--- src/rtl/uart_rx.sv ---
// UART receiver: 2-flop input synchroniser, fractional-accumulator oversample tick,
// start/stop framing check, one-cycle rx_valid / frame_err strobes.
module uart_rx #(
  parameter int BAUD_RATE  = 115200,
  parameter int CLK_IN     = 40000000,
  parameter int DATA_BITS  = 8,
  parameter int STOP_BITS  = 2,
  parameter int OVERSAMPLE = 16
) (
  input  logic       clk,
  input  logic       rst,
  input  logic       bit_in,
  output logic [7:0] data_out,
  output logic       rx_valid,
  output logic       frame_err,
  output logic       rx_busy
);

  localparam int              CW        = $clog2(OVERSAMPLE);
  localparam logic [31:0]     INC       = 32'(BAUD_RATE * OVERSAMPLE);
  localparam logic [31:0]     CLK_LIM   = 32'(CLK_IN);
  localparam logic [CW-1:0]   CTR_MID   = CW'(OVERSAMPLE / 2 - 1);
  localparam logic [CW-1:0]   CTR_END   = CW'(OVERSAMPLE - 1);
  localparam logic [2:0]      LAST_BIT  = 3'(DATA_BITS - 1);
  localparam logic            LAST_STOP = 1'(STOP_BITS - 1);

  typedef enum logic [1:0] {IDLE, START, DATA, STOP} state_e;

  state_e               state_q, state_d;
  logic [1:0]           sync_q, sync_d;
  logic [31:0]          acc_q, acc_d;
  logic [CW-1:0]        ctr_q, ctr_d;
  logic [2:0]           bit_idx_q, bit_idx_d;
  logic                 stop_idx_q, stop_idx_d;
  logic [DATA_BITS-1:0] shift_q, shift_d;
  logic                 err_q, err_d;
  logic                 armed_q, armed_d;
  logic [7:0]           data_out_q, data_out_d;
  logic                 rx_valid_q, rx_valid_d;
  logic                 frame_err_q, frame_err_d;
  logic                 rx_busy_q, rx_busy_d;

  logic        rx_s;
  logic        tick;
  logic [31:0] acc_sum;
  logic        err_final;

  assign rx_s = sync_q[1];

  always_comb begin
    sync_d  = {sync_q[0], bit_in};
    acc_sum = acc_q + INC;
    tick    = (acc_sum >= CLK_LIM);
    acc_d   = tick ? (acc_sum - CLK_LIM) : acc_sum;
  end

  // NOTE: every _d is given its hold value before the case so no path can infer a latch.
  always_comb begin
    state_d     = state_q;
    ctr_d       = ctr_q;
    bit_idx_d   = bit_idx_q;
    stop_idx_d  = stop_idx_q;
    shift_d     = shift_q;
    err_d       = err_q;
    armed_d     = armed_q;
    data_out_d  = data_out_q;
    rx_valid_d  = 1'b0;
    frame_err_d = 1'b0;
    rx_busy_d   = rx_busy_q;
    err_final   = err_q | ~rx_s;

    unique case (state_q)
      IDLE: begin
        rx_busy_d = 1'b0;
        // After a framing error the line must be seen high before a new start is accepted.
        if (rx_s) armed_d = 1'b1;
        if (tick && armed_q && !rx_s) begin
          state_d   = START;
          ctr_d     = '0;
          err_d     = 1'b0;
          rx_busy_d = 1'b1;
        end
      end
      START: if (tick) begin
        if (ctr_q == CTR_MID) begin
          if (rx_s) begin
            state_d   = IDLE;
            rx_busy_d = 1'b0;
          end else begin
            state_d   = DATA;
            ctr_d     = '0;
            bit_idx_d = '0;
          end
        end else begin
          ctr_d = ctr_q + 1'b1;
        end
      end
      DATA: if (tick) begin
        if (ctr_q == CTR_END) begin
          ctr_d     = '0;
          shift_d   = {rx_s, shift_q[DATA_BITS-1:1]};
          bit_idx_d = bit_idx_q + 1'b1;
          if (bit_idx_q == LAST_BIT) begin
            state_d    = STOP;
            stop_idx_d = 1'b0;
          end
        end else begin
          ctr_d = ctr_q + 1'b1;
        end
      end
      STOP: if (tick) begin
        if (ctr_q == CTR_END) begin
          ctr_d      = '0;
          err_d      = err_final;
          stop_idx_d = stop_idx_q + 1'b1;
          // Leave mid stop bit so a start edge straight after it is not missed.
          if (stop_idx_q == LAST_STOP) begin
            state_d   = IDLE;
            rx_busy_d = 1'b0;
            if (err_final) begin
              frame_err_d = 1'b1;
              armed_d     = 1'b0;
            end else begin
              rx_valid_d = 1'b1;
              data_out_d = 8'(shift_q);
            end
          end
        end else begin
          ctr_d = ctr_q + 1'b1;
        end
      end
      default: state_d = IDLE;
    endcase
  end

  // NOTE: sequential state uses non-blocking assignments only; all flops are plain registers, so all are reset.
  always_ff @(posedge clk or posedge rst) begin
    if (rst) begin
      state_q     <= IDLE;
      sync_q      <= 2'b11;
      acc_q       <= '0;
      ctr_q       <= '0;
      bit_idx_q   <= '0;
      stop_idx_q  <= 1'b0;
      shift_q     <= '0;
      err_q       <= 1'b0;
      armed_q     <= 1'b0;
      data_out_q  <= '0;
      rx_valid_q  <= 1'b0;
      frame_err_q <= 1'b0;
      rx_busy_q   <= 1'b0;
    end else begin
      state_q     <= state_d;
      sync_q      <= sync_d;
      acc_q       <= acc_d;
      ctr_q       <= ctr_d;
      bit_idx_q   <= bit_idx_d;
      stop_idx_q  <= stop_idx_d;
      shift_q     <= shift_d;
      err_q       <= err_d;
      armed_q     <= armed_d;
      data_out_q  <= data_out_d;
      rx_valid_q  <= rx_valid_d;
      frame_err_q <= frame_err_d;
      rx_busy_q   <= rx_busy_d;
    end
  end

  assign data_out  = data_out_q;
  assign rx_valid  = rx_valid_q;
  assign frame_err = frame_err_q;
  assign rx_busy   = rx_busy_q;

endmodule
--- config.mk ---
export PLATFORM = asap7
export DESIGN_NAME = uart_rx
export DESIGN_NICKNAME = d
export VERILOG_FILES = /design/src/rtl/uart_rx.sv
export SDC_FILE = /design/constraint.sdc
export NUM_CORES = 1
export LEC_CHECK = 0
export ABC_AREA = 1
export BUFFER_PORTS_ARGS = -buffer_cell BUFx2_ASAP7_75t_R
export CAP_MARGIN = 20
export CORE_MARGIN = 1.5
export CORE_UTILIZATION = 60
export CORNER = BC
export CTS_BUF_LIST = BUFx8_ASAP7_75t_R BUFx16f_ASAP7_75t_R
export CTS_CLUSTER_DIAMETER = 25
export DETAILED_ROUTE_END_ITERATION = 8
export PLACE_DENSITY = 0.92
export REMOVE_ABC_BUFFERS = 1
export SKIP_CTS_REPAIR_TIMING = 1
export SYNTH_ARGS = -nofsm -noshare
export SYNTH_HDL_FRONTEND = slang
export SYNTH_SLANG_ARGS = --single-unit
--- constraint.sdc ---
# times in ps, capacitances in fF
create_clock -name clk -period 400 [get_ports clk]
set_clock_uncertainty 5 [all_clocks]
set_input_delay 0 -clock clk [delete_from_list [all_inputs] [get_ports clk]]
set_output_delay 0 -clock clk [all_outputs]
set_load 5 [all_outputs]
**After elaboration in Yosys (flattened, before gate mapping)**

Index checks and enable logic that the tools add are counted.

- Logic and storage cells: 120
- Output and inout bits: 11
- Register bits after elaboration: 65
- Bits of input ports: 3

- Equality and inequality tests: 21
- Reductions and logical operators: 18
- Add/subtract/negate cells: 5
- Mux-type cells: 59
- $lt $le $gt $ge: 1
- Bitwise gates (word level): 3

Operator list:

| cell | number |
|---|---|
| 32-bit by 21-bit adder with 32-bit output, second input constant | 1 |
| 32-bit by 26-bit >= comparator with 1-bit output, second input constant | 1 |
| 32-bit two-way mux | 1 |
| 32-bit by 26-bit subtractor with 32-bit output, second input constant | 1 |
| 1-bit two-way mux | 30 |
| 2-bit inequality test, second input constant | 13 |
| 4-bit two-way mux | 6 |
| 2-bit two-way mux | 10 |
| 6-bit AND reduction | 3 |
| 3-bit two-way mux | 5 |
| 4-bit case mux with 3 select lines | 1 |
| 9-bit AND reduction | 1 |
| 2-bit case mux with 4 select lines | 1 |
| 4-bit AND reduction | 2 |
| 7-bit AND reduction | 1 |
| 1-bit case mux with 2 select lines | 3 |
| 3-bit case mux with 2 select lines | 1 |
| 2-bit nonzero test | 3 |
| 5-bit AND reduction | 1 |
| 4-bit by 1-bit adder with 4-bit output, second input constant | 1 |
| 2-bit equality test, second input constant | 2 |
| 4-bit by 3-bit equality test with 1-bit output, second input constant | 1 |
| 4-bit equality test, second input constant | 1 |
| 3-bit by 1-bit adder with 3-bit output, second input constant | 1 |
| 14 further kinds | 16 |

**Longest topological paths before layout**

Gate-level depths: netlist of run 1.

- Depth after elaboration: 7
- Depth in mapped cells: 15
- Gate-level depth less buffers: 15

**Worst setup path after synthesis of run 1**

OpenSTA, ideal clock, no wires.

- Path kind: reg2reg
- Start point: register acc_q[13]
- End point: register bit_idx_q[2]
- Arrival time: 282.2 ps
- Slack: 97.3 ps
- Cell stages (with the launch flop): 14
- Library setup time: 15.5 ps
- Buffers on the path: 1
- Data required time: 379.5 ps
- Period minus slack after synthesis: 302.7 ps
- Path through: DFFASRHQNx1 NOR2x2 NAND2x2 OAI21x1 NAND2x2 XOR2x2 NOR2x2 INVx2 NAND3x1 NOR2x2 AOI21x1 NAND2x2 BUFx12f OAI22x1

- Cells in the longest elaborated chain, start to end: 4
- Elaborated cells on any way between the ends: 5
- Those cells by class: add/sub: 1; order compare: 1; eq/ne: 2; reduce/logical: 1

Ends and longest elaborated chain:

| what | RTL line | RTL |
|---|---|---|
| from (decl) | 31 | `logic [31:0] acc_q, acc_d;` |
| from (signal assigned) | 141 | `acc_q <= '0;` |
| from (signal assigned) | 155 | `acc_q <= acc_d;` |
| 32-bit by 21-bit adder with 32-bit output (*) | 52 | `acc_sum = acc_q + INC;` |
| 32-bit by 26-bit >= comparator with 1-bit output (*) | 53 | `tick = (acc_sum >= CLK_LIM);` |
| 2-bit inequality test (no line) | -- |  |
| 6-bit AND reduction (no line) (*) | -- |  |
| to (signal assigned) | 157 | `bit_idx_q <= bit_idx_d;` |
| to (decl) | 33 | `logic [2:0] bit_idx_q, bit_idx_d;` |

Every way passes the cells marked *; elsewhere a longest branch is shown, timed or not.
A chain may end at the register's enable or synchronous reset.

**Final worst setup path of run 1**

- Start point: register acc_q[13]
- End point: register state_q[0]

- Cells in the longest elaborated chain, start to end: 6
- Elaborated cells on any way between the ends: 9
- Those cells by class: add/sub: 1; order compare: 1; eq/ne: 4; reduce/logical: 3

Ends and longest elaborated chain:

| what | RTL line | RTL |
|---|---|---|
| 32-bit by 21-bit adder with 32-bit output (*) | 52 |  |
| 32-bit by 26-bit >= comparator with 1-bit output (*) | 53 |  |
| 1-bit logical AND (2 in series) | 77 | `if (tick && armed_q && !rx_s) begin` |
| 2-bit inequality test (no line) | -- |  |
| 9-bit AND reduction (no line) (*) | -- |  |
| to (signal assigned) | 153 | `state_q <= state_d;` |
| to (decl) | 29 | `state_e state_q, state_d;` |

Marks and branches as above.

==> results summary, run 1 <==
The flow ran to the end, and the final reports show no timing, DRC or antenna violations. The routed wire length on M4 is around 56 um. After synthesis the netlist holds a flip-flop and latch count of 56. The count of standard-cell rows came out at 35. The global placement routability congestion came out at ~0.55. The placed wire-length estimate after detailed placement is between 600 and 700 um. The count of antenna-violating nets left after detailed routing came out at 0. STA classifies the critical path endpoint as a flip-flop. Traced cell by cell, the critical path runs through NOR2x2 > NAND2x2 > OAI21x1 > NAND2x2 > NOR2x2 > NOR2x1 > NOR2x1 > NAND2x1 > NOR2x1 > NOR2x2 > NOR2x1 > NAND2x1 > XOR2x2. The via count of the first global-routing pass came to about 3300. The largest fanout on the critical path came out at 14. Setup repair after global routing left no endpoint under its margin. The final critical path takes up ~86% of the cycle.

The starting utilization of the core area came out at around three fifths. The signal arrival time at the worst endpoint came out at between 300 and 400 ps. The timing-limited maximum frequency is approximately 2900 MHz.

The proportion of netlist area held by the largest area contributor is roughly two fifths. The number of maximum-capacitance constraint violations came out at 0. The mean cell area of the mapped netlist is 0.138 um^2. The logic depth of the worst register-to-register path came out at 13.

The die is about 13 um wide. The clock net in this run drives a total of between 50 and 60 sinks. The largest individual stage delay along the critical path comes from the cell DFFASRHQNx1_ASAP7_75t_R. Clock-pin slew was measured on the worst setup and hold paths at roughly 18 ps. TritonCTS created 5 clock buffers. The tightest min-delay check is of the primary input to flip-flop type.

During placement, the flow inserted port buffers numbering 13. The deepest clock path buffer count is 2. The routed layout has between 3000 and 4000 vias. The sum of negative setup slack came out at 0 ps. The worst hold path depth is 5. For the pin with the worst max-slew slack, the measured transition is 164 ps.

The endpoint required time on the critical path is 421 ps. For this block, the initial DRC count from the detailed router was 92. The root cell of the clock tree is BUFx8_ASAP7_75t_R. The area of the mapped netlist came out at 55.6 um^2. The category of the worst setup path launch point is a flip-flop.

The final core utilization came out at between 60% and 70%. The number of synthesis warnings is 1. Clock latency on the worst-skew pair, taken at its later pin, is slightly below 40 ps. The final worst hold slack came out at ~1.2 ps. The total power consumption of the routed design is roughly 310 uW. The post-route netlist has 21.2% of its cells at a drive strength greater than 1. The routed design uses 475 um of M3 wire.

Measured against its own limit, the worst slew margin works out to ~49%. The power density relative to cell area is around 5100 nW/um^2. The count of buffering cells on the critical path with inverters included came out at 0. The maximum number of pins on one net before global-route repair came out at 33. The first-pass GRT wire length came out at between 1000 and 1500 um. Counting every instance in the synthesized netlist gives 404.

The setup slack on the worst flop-to-flop path came out at around 56 ps. In this design, the largest share of critical-path delay is due to simple AND/OR/NAND/NOR gates. Counting buffers and inverters, the worst setup path is 13 cells deep. The DRC violation count after routing came out at 0.

For this run, the slowest stage of the critical path takes 57 ps. The worst voltage drop across the vdd grid is 2640 uV. Of all cell types, the one taking the most synthesized area is DFFASRHQNx1_ASAP7_75t_R.

The final count of pins violating max slew came to 0. The die height came out at between 10 and 15 um. TritonCTS built the clock tree.

After detailed routing, the average wire length per cell comes to about 1.6 um. The aggregate global routing overflow came out at 0. The setup-violating endpoint count in the final report is 0. The portion of the post-synthesis area used by sequential elements is 38.2%.

The boundary pin count came out at 14. The synthesis-to-finish area growth came out at 11.9%. The core area is ~90 um^2. The number of antenna diodes came out at 0. By area the synthesized netlist is led by DFFASRHQNx1_ASAP7_75t_R, NAND2x1_ASAP7_75t_R, NOR2x1_ASAP7_75t_R, OAI21x1_ASAP7_75t_R, XOR2x2_ASAP7_75t_R. The die area came out at around 160 um^2. The number of unique standard cell types used by synthesis is 29. Counting I/O delays and the setup requirement, the final critical path takes 344 ps. The standby leakage power came out at 33.0 nW.

The first TritonRoute pass finished after 2 iterations. Counting stages on the worst path, the most repeated cell is NOR2x1_ASAP7_75t_R. The setup path with the least slack is of type flip-flop to flip-flop. The final-stage net count came out at approximately 480. The routed length on M2 came out at roughly 310 um. The number of H-tree branching levels came out at 2. Using the TritonRoute via totals, the vias-per-cell ratio works out to ~6.4. The global-route usage over all layers came out at 6.65%. The number of endpoints with negative hold slack in the final report is 0. The sum of routed wire length over all layers is approximately 860 um.
[stage by stage]
step	cells	area [um^2]	setup WS (ps)
5_1_grt	552	62.2	43.8
4_1_cts	547	61.8	56.7
6_report	552	62.2	55.6
2_1_floorplan	455	57.4	83.9
3_5_place_dp	539	60.5	58.4
3_3_place_gp	539	60.5	66.4
[path summary, 6_finish.rpt]
path,start,end
setup / recovery,acc_q[13],state_q[0]
hold / removal,bit_in,sync_q[0]
setup reg to reg,acc_q[13],state_q[0]
hold reg to reg,sync_q[0],sync_q[1]
max in group asynchronous,rst,acc_q[19]
min in group asynchronous,rst,data_out[2]
[final cells by class]
type | count | area, um^2
Clock buffer | 5 | 0.875
Clock inverter | 3 | 0.423
Fill cell | 425 | 28.2
Inverter | 66 | 2.99
Multi-Input combinational cell | 277 | 30.8
Sequential cell | 56 | 21.2
Tap cell | 70 | 2.04
Tie cell | 56 | 2.45
Timing Repair Buffer | 19 | 1.40
[registers in the layout, summed over array words and instances (netlist names)]
| name | count |
|---|---|
| sync_q | 2 |
| frame_err | 1 |
| acc_q | 23 |
| stop_idx_q | 1 |
| bit_idx_q | 3 |
| rx_valid | 1 |
| data_out | 8 |
| state_q | 2 |
| rx_busy | 1 |
| err_q | 1 |
| armed_q | 1 |
| ctr_q | 4 |
| shift_q | 8 |
[cells in the final DEF, fill, tap and decap left out, types with 10 or more instances in the layout]
master,instances
INVx1_ASAP7_75t_R,62
AND2x2_ASAP7_75t_R,10
NOR2x1_ASAP7_75t_R,49
AOI21x1_ASAP7_75t_R,13
NAND2x2_ASAP7_75t_R,13
NAND2x1_ASAP7_75t_R,56
NOR2x2_ASAP7_75t_R,11
TIEHIx1_ASAP7_75t_R,56
AND3x1_ASAP7_75t_R,10
XOR2x2_ASAP7_75t_R,22
NAND3x1_ASAP7_75t_R,13
OAI21x1_ASAP7_75t_R,33
BUFx2_ASAP7_75t_R,18
AO21x1_ASAP7_75t_R,16
DFFASRHQNx1_ASAP7_75t_R,56
[tightest hold or removal path, delay by kind of cell]
family,cells,cell delay [ps]
buffers and inverters,5,59
[kinds of logic after synthesis]
group	count (synthesis)	share of synthesized area, %
buf+inv	70	6.35
simple gates	177	32.9
other cells	1	0.0787
xor+xnor	30	8.66
flops	56	38.2
compound gates	70	13.9
[Yosys cell counts]
cell                     number
OR4x1_ASAP7_75t_R             8
TIEHIx1_ASAP7_75t_R           1
BUFx2_ASAP7_75t_R             1
BUFx4f_ASAP7_75t_R            1
OA21x2_ASAP7_75t_R            5
AO221x1_ASAP7_75t_R           1
AOI21x1_ASAP7_75t_R          13
NOR3x1_ASAP7_75t_R            4
INVx4_ASAP7_75t_R             1
NAND2x2_ASAP7_75t_R          13
AND2x2_ASAP7_75t_R           10
AND4x1_ASAP7_75t_R            1
INVx1_ASAP7_75t_R            61
INVx2_ASAP7_75t_R             4
OAI22x1_ASAP7_75t_R           1
AO22x1_ASAP7_75t_R            1
XNOR2x2_ASAP7_75t_R           8
AO21x1_ASAP7_75t_R           16
AND3x1_ASAP7_75t_R           10
BUFx12f_ASAP7_75t_R           1
OR2x2_ASAP7_75t_R             2
NOR2x2_ASAP7_75t_R           11
NAND2x1_ASAP7_75t_R          56
DFFASRHQNx1_ASAP7_75t_R      56
OAI21x1_ASAP7_75t_R          33
BUFx3_ASAP7_75t_R             1
NAND3x1_ASAP7_75t_R          13
XOR2x2_ASAP7_75t_R           22
NOR2x1_ASAP7_75t_R           49
[where the power goes]
group / leakage [nW] / switching (mW) / internal, mW
Combinational: 26.1 / 0.0298 / 0.0151
Clock: 0.904 / 0.0697 / 0.0608
Sequential: 5.97 / 0.00400 / 0.135
[layer usage]
layer | track usage (%) | share of wire [%]
M2 | 14.8 | 36
M3 | 14.8 | 55
M4 | 0.884 | 6.5
M5 | 1.49 | 1.9
M6 | 0 | 0
M7 | 0 | 0
Note: power is estimated with default switching activity, not from simulation.
==> run 2: changes to the inputs <==
- RECOVER_POWER: default -> 50
==> run 2 against run 1 <==
Final cell count is the same. Sequential share of layout area is essentially flat. Clock power is essentially flat. Highest routed layer unchanged.
==> results summary, run 2 (synthesized netlist as in run 1, its figures left out) <==
The run finished with clean final reports. The signal on the critical path passes through NOR2x2 > NAND2x2 > OAI21x1 > NAND2x2 > NOR2x2 > NOR2x1 > NOR2x1 > NAND2x1 > NOR2x1 > NOR2x2 > NOR2x1 > NAND2x1 > XOR2x2. The setup slack on the worst flop-to-flop path came to 56 ps (about the same). The count of antenna-violating nets left after detailed routing came out at 0 (unchanged). Ranked by flip-flop count, first place goes to acc_q. The endpoint of the lowest-slack register-to-register path is state_q[0]. STA classifies the critical path endpoint as a flip-flop. The aggregate global routing overflow is 0 (unchanged). The setup-violating endpoint count in the final report is 0 (unchanged). The final-stage net count came out at 484 (unchanged). The violation count after the first detailed-route iteration is 92 (unchanged). The global placement routability congestion is 0.547 (unchanged). The worst register-to-register path begins at acc_q[13].

The number of maximum-capacitance constraint violations is 0 (unchanged). The worst setup path is of the flip-flop to flip-flop kind. The max-slew headroom at the worst pin came to 48.9% (+0.21 points).

TritonCTS built the clock tree. The die height was 12.6 um (unchanged). The standby leakage power came out at 33.0 nW (about the same). The number of endpoints with negative hold slack in the final report came out at 0 (unchanged).

The maximum cell stage delay along the critical path was 57 ps (about the same). The via count of the first global-routing pass is 3271 (unchanged). The clock slew seen by the registers of the worst setup and hold paths was 18 ps (about the same). The clock network latency to the later pin of the worst-skew pair came to 40 ps (about the same). The DRC violation count after routing is 0 (unchanged). The signal arrival time at the worst endpoint is 366 ps (about the same). The core area is 90.3 um^2 (unchanged). The logic depth of the worst register-to-register path came out at 13 (unchanged). The routed wire length on M4 is 56 um (unchanged). The startpoint of the worst hold path is bit_in.

The sum of negative setup slack was 0 ps (unchanged). The global-route usage over all layers came out at 6.65% (unchanged). The count of standard-cell rows is 35 (unchanged).

The number of H-tree branching levels came to 2 (unchanged). The worst voltage drop across the vdd grid came out at 2640 uV (about the same). The endpoint required time on the critical path came out at 421 ps (about the same).

The library cells used most frequently in the layout, excluding fill and tap cells, are INVx1_ASAP7_75t_R, NAND2x1_ASAP7_75t_R, DFFASRHQNx1_ASAP7_75t_R, TIEHIx1_ASAP7_75t_R, NOR2x1_ASAP7_75t_R. The launching instance or port of the critical path is acc_q[13]. The routed length per placed instance is 1.56 um (+0.12%). The starting utilization of the core area is 61.5% (unchanged).

The count of buffering cells on the critical path with inverters included is 0 (unchanged). The number of antenna diodes is 0 (unchanged). The first-pass iteration count of the detailed router is 2 (unchanged).

The number of placed cells counting well taps is 539 (unchanged). The tightest min-delay check is of the primary input to flip-flop type. For hold timing, the worst endpoint is sync_q[0]. The pin slew with the least headroom to its limit is 163 ps (-0.686 ps). The non-filler instance count after layout came out at 552 (unchanged). The worst setup path is launched from a flip-flop. The share of the clock period used by the worst path came out at 86.1% (unchanged).

The share of post-route cells with drive strength above 1 came out at 21.2% (unchanged). The synthesis-to-finish area growth is 11.9% (about the same). The number of flip-flops in the largest register came out at 23 (unchanged). The power density relative to cell area is 5050 nW/um^2 (about the same). The number of sinks driven by the clock tree is 56 (unchanged). The total via count after detailed routing is 3528 (-0.028%). The final count of pins violating max slew came out at 0 (unchanged). Setup repair after global routing left no endpoint under its margin. The timing-limited maximum frequency is 2900 MHz (unchanged). The horizontal extent of the die is 12.6 um (unchanged). The number of port buffers came out at 13 (unchanged). The wire length on M3 came out at 475 um (unchanged). The largest fanout on the critical path is 14 (unchanged). By instance count, the cell type seen most on the critical path is NOR2x1_ASAP7_75t_R.

The maximum number of pins on one net before global-route repair came out at 33 (unchanged). The root cell of the clock tree is BUFx8_ASAP7_75t_R. The first-pass GRT wire length is 1450 um (unchanged). The minimum period implied by the final worst setup slack came out at 344 ps (unchanged).

Broken down by cell family, the worst path's largest delay share belongs to simple AND/OR/NAND/NOR gates. The routed via count divided by cell count was 6.39 (about the same). For this design, the slowest cell found on the critical path is DFFASRHQNx1_ASAP7_75t_R.

The sum of routed wire length over all layers is 862 um (+0.12%). The placed wire-length estimate after detailed placement is 670 um (unchanged). The TritonCTS buffer count is 5 (unchanged). The routed length on M2 came out at 313 um (unchanged). The boundary pin count is 14 (unchanged). The die area is 159 um^2 (unchanged). The deepest clock path buffer count came to 2 (unchanged).

The worst hold path depth is 5 (unchanged). Leaving out fill and tap cells, the most frequent cell in the layout is INVx1_ASAP7_75t_R.
==> run 2: cell types whose count changed in the layout (fill, tap and decap cells not counted) <==
cell               previous run  this run
BUFx3_ASAP7_75t_R             1         0
BUFx2_ASAP7_75t_R            18        19
==> run 2: final cells by class <==
| cell class | count | area [um^2] |
|---|---|---|
| sequential | 56 | 21.2 |
| tie | 56 | 2.45 |
| clock buffer | 5 | 0.875 |
| fill | 425 | 28.2 |
| multi-input combinational | 277 | 30.8 |
| tap | 70 | 2.04 |
| clock inverter | 3 | 0.423 |
| timing repair buffer | 19 | 1.39 |
| inverter | 66 | 2.99 |
==> run 2: worst max-delay path by stage <==
stage                  to  depth (start not counted)  slack, ps
2_1_floorplan  state_q[0]                         13         84
3_3_place_gp   state_q[0]                         13         66
3_5_place_dp   state_q[0]                         13         58
4_1_cts        state_q[0]                         13         57
5_1_grt        state_q[0]                         13         44
6_report       state_q[0]                         13         56
==> run 2: worst register-to-register path, stage delays in order, from the launching register on <==
cell,delay (ps)
DFFASRHQNx1_ASAP7_75t_R,57
NOR2x2_ASAP7_75t_R,21
NAND2x2_ASAP7_75t_R,14
OAI21x1_ASAP7_75t_R,25
NAND2x2_ASAP7_75t_R,30
NOR2x2_ASAP7_75t_R,13
NOR2x1_ASAP7_75t_R,16
NOR2x1_ASAP7_75t_R,16
NAND2x1_ASAP7_75t_R,15
NOR2x1_ASAP7_75t_R,20
NOR2x2_ASAP7_75t_R,30
NOR2x1_ASAP7_75t_R,27
NAND2x1_ASAP7_75t_R,18
XOR2x2_ASAP7_75t_R,27
==> run 2: per-layer routing <==
metal,up-vias,global-route usage (%),part of all wire [%]
M1,1357,-,-
M2,1992,14.8,36
M3,160,14.8,55
M4,19,0.884,6.5
M5,0,1.49,1.9
M6,0,0,0
M7,-,0,0
==> run 2: stage by stage <==
step	util, %	hold WS (ps)	worst slack [ps]	cell area [um^2]	power, mW
6_report	68.8	1.24	55.6	62.2	0.314
5_1_grt	68.8	1.76	43.8	62.2	0.324
3_3_place_gp	67.0	-3.93	66.4	60.5	0.185
4_1_cts	68.4	-46.3	56.7	61.8	0.315
2_1_floorplan	-	-15.0	83.9	57.4	0.181
3_5_place_dp	67.0	-3.87	58.4	60.5	0.186
==> run 2: power breakdown <==
| group | switching (mW) | total (mW) | internal, mW |
|---|---|---|---|
| registers | 0.00400 | 0.139 | 0.135 |
| logic | 0.0298 | 0.0448 | 0.0150 |
| clock network | 0.0697 | 0.131 | 0.0608 |
| total | 0.103 | 0.314 | 0.211 |
==> run 3: changes to the inputs <==
- PLACE_DENSITY: 0.92 -> 0.8
- SLEW_MARGIN: default -> 20
==> run 3 against run 2 <==
Fmax up 0.56%. Core utilization unchanged. First-iteration DRC count down 2.2%. Highest routed layer unchanged. Clock-buffer cell count unchanged. Die area unchanged.
==> results summary, run 3 (synthesized netlist as in run 1, its figures left out) <==
The run finished with clean final reports. Walking the worst path, the cells encountered are NOR2x2 > NAND2x2 > OAI21x1 > NAND2x2 > NOR2x2 > NOR2x1 > NOR2x1 > NAND2x1 > NOR2x1 > NOR2x2 > NOR2x1 > NAND2x1 > XOR2x2. Setup repair after global routing left no endpoint under its margin. The setup-violating endpoint count in the final report is 0 (unchanged). The timing-limited maximum frequency came out at 2920 MHz (+0.56%).

The count of standard-cell rows is 35 (unchanged). The critical path is of the flip-flop to flip-flop type. The global placement routability congestion came out at 0.544 (-0.44%). The pin slew with the least headroom to its limit is 204 ps (+40.5 ps). The share of the clock period used by the worst path is 85.6% (-0.48 points). The clock network fraction of total power is 41.9% (+0.3 points). The standby leakage power is 33.0 nW (unchanged). The share of post-route cells with drive strength above 1 is 21.2% (unchanged).

TritonCTS built the clock tree. The category of the worst setup path launch point is a flip-flop. The signal arrival time at the worst endpoint is 365 ps (about the same).

The global-route usage over all layers came out at 6.60% (-0.047 points). The switching power total is 105 uW (+1.3%). The number of maximum-capacitance constraint violations came out at 0 (unchanged). The sum of routed wire length over all layers came to 835 um (-3.1%). The number of filler cells placed in the layout is 495 (+16%). The number of sinks driven by the clock tree is 56 (unchanged). The count of buffering cells on the critical path with inverters included is 0 (unchanged).

The internal power was 211 uW (about the same). The design area was 62.2 um^2 (unchanged). The clock network latency to the later pin of the worst-skew pair came out at 40 ps (about the same).

The setup slack on the worst flop-to-flop path is 58 ps (+2 ps). The starting utilization of the core area came out at 61.5% (unchanged). The die area came to 159 um^2 (unchanged). The first-pass iteration count of the detailed router is 3 (+1). The total cell area at the placement stage is 60.5 um^2 (unchanged). In the layout the commonest cells are INVx1_ASAP7_75t_R, NAND2x1_ASAP7_75t_R, DFFASRHQNx1_ASAP7_75t_R, TIEHIx1_ASAP7_75t_R, NOR2x1_ASAP7_75t_R. The power density relative to cell area came to 5080 nW/um^2 (+0.45%). The aggregate global routing overflow was 0 (unchanged). The die height came to 12.6 um (unchanged). STA classifies the critical path endpoint as a flip-flop. The most numerous cell type found on the critical path is NOR2x1_ASAP7_75t_R. The worst hold path belongs to the class primary input to asynchronous set/reset pin.

The number of antenna diodes came to 0 (unchanged). The minimum period implied by the final worst setup slack is 342 ps (-1.91 ps). The TritonCTS buffer count is 5 (unchanged).

The combinational group share of total power came out at 14.1% (-0.2 points). The DRC violation count after routing came to 0 (unchanged). The maximum number of pins on one net before global-route repair is 34 (+3.0%). The violation count after the first detailed-route iteration came out at 90 (-2.2%). The number of endpoints with negative hold slack in the final report came to 0 (unchanged). The deepest clock path buffer count came out at 2 (unchanged). The placed wire-length estimate after detailed placement was 648 um (-3.2%). The maximum cell stage delay along the critical path was 56 ps (about the same).

The core area was 90.3 um^2 (unchanged). The max-slew headroom at the worst pin came out at 36.3% (-13 points). The count of antenna-violating nets left after detailed routing is 0 (unchanged).

The sum of negative setup slack was 0 ps (unchanged). The part of the power in registers is 44.0% (-0.2 points). Among cell families on the critical path, the largest total delay comes from simple AND/OR/NAND/NOR gates. The number of flip-flops in the largest register was 23 (unchanged).

The root cell of the clock tree is BUFx8_ASAP7_75t_R. The register with the most flip-flops in the final layout is acc_q. The number of port buffers came out at 13 (unchanged). The via count of the first global-routing pass came out at 3258 (-0.40%). The total via count after detailed routing came out at 3400 (-3.6%).

Among all stages on the critical path, the largest delay is contributed by DFFASRHQNx1_ASAP7_75t_R. The horizontal extent of the die is 12.6 um (unchanged). The library cell used most frequently in the layout, excluding fill and tap cells, is INVx1_ASAP7_75t_R. The worst voltage drop across the vdd grid is 2430 uV (-8.1%). The switching fraction of total power is 33.2% (+0.29 points). The first-pass GRT wire length came to 1440 um (-0.62%).

The endpoint required time on the critical path came to 423 ps (+2 ps). The routed length per placed instance came out at 1.51 um (-3.1%). The number of H-tree branching levels is 2 (unchanged).

The boundary pin count came out at 14 (unchanged). The clock slew seen by the registers of the worst setup and hold paths is 18 ps (about the same). The final-stage net count is 484 (unchanged). The routed via count divided by cell count is 6.16 (-3.6%).

The largest fanout on the critical path is 14 (unchanged). The final count of pins violating max slew is 0 (unchanged). The synthesis-to-finish area growth is 11.9% (unchanged).
run 3: cell counts in the layout (fill, tap and decap cells not counted):
Identical to the previous run, type by type.
run 3: path summary, 6_finish.rpt:
| check | cells after the start | startpoint | to |
|---|---|---|---|
| min in group clk | 6 | bit_in | sync_q[0] |
| worst min-delay path | 2 | rst | data_out[0] |
| worst max-delay path | 13 | acc_q[13] | state_q[0] |
| worst max register to register | 13 | acc_q[13] | state_q[0] |
| max in group asynchronous | 3 | rst | ctr_q[2] |
| worst min register to register | 1 | sync_q[0] | sync_q[1] |
run 3: power groups by stage:
stage                     Clock [mW]  Sequential, mW  Combinational [mW]
after floorplan                    0           0.142              0.0387
after detailed placement           0           0.143              0.0432
after global routing           0.141           0.139              0.0469
after CTS                      0.134           0.139              0.0434
final                          0.132           0.139              0.0445
after global placement             0           0.143              0.0430
run 3: layer usage:
layer | GRT usage (%) | routed length (um)
M7 | 0 | 0
M6 | 0 | 0
M5 | 1.04 | 7
M4 | 1.23 | 44
M3 | 14.6 | 454
M2 | 15.0 | 328
run 3: cell type report:
class	count	area, um^2	area share, %
multi-input combinational	277	30.8	49.5
tap	70	2.04	3.28
clock buffer	5	0.875	1.41
inverter	66	2.99	4.81
sequential	56	21.2	34.2
timing repair buffer	19	1.39	2.23
clock inverter	3	0.423	0.680
tie	56	2.45	3.94
run 3: worst reg2reg max path: stages, from the launching register on:
cell and delay (ps):
DFFASRHQNx1_ASAP7_75t_R 56, NOR2x2_ASAP7_75t_R 21, NAND2x2_ASAP7_75t_R 14, OAI21x1_ASAP7_75t_R 25, NAND2x2_ASAP7_75t_R 29, NOR2x2_ASAP7_75t_R 12, NOR2x1_ASAP7_75t_R 16, NOR2x1_ASAP7_75t_R 16
NAND2x1_ASAP7_75t_R 15, NOR2x1_ASAP7_75t_R 20, NOR2x2_ASAP7_75t_R 29, NOR2x1_ASAP7_75t_R 28, NAND2x1_ASAP7_75t_R 19, XOR2x2_ASAP7_75t_R 27
run 3: stage by stage:
stage | worst slack [ps] | instances | power [mW] | util (%) | hold WS (ps)
2_1_floorplan | 83.9 | 455 | 0.181 | - | -15.0
3_3_place_gp | 66.7 | 539 | 0.186 | 67.0 | -3.84
3_5_place_dp | 60.7 | 539 | 0.186 | 67.0 | -3.78
4_1_cts | 57.8 | 547 | 0.317 | 68.4 | -46.5
5_1_grt | 44.3 | 552 | 0.327 | 68.8 | 11.4
6_report | 57.5 | 552 | 0.316 | 68.8 | 5.42
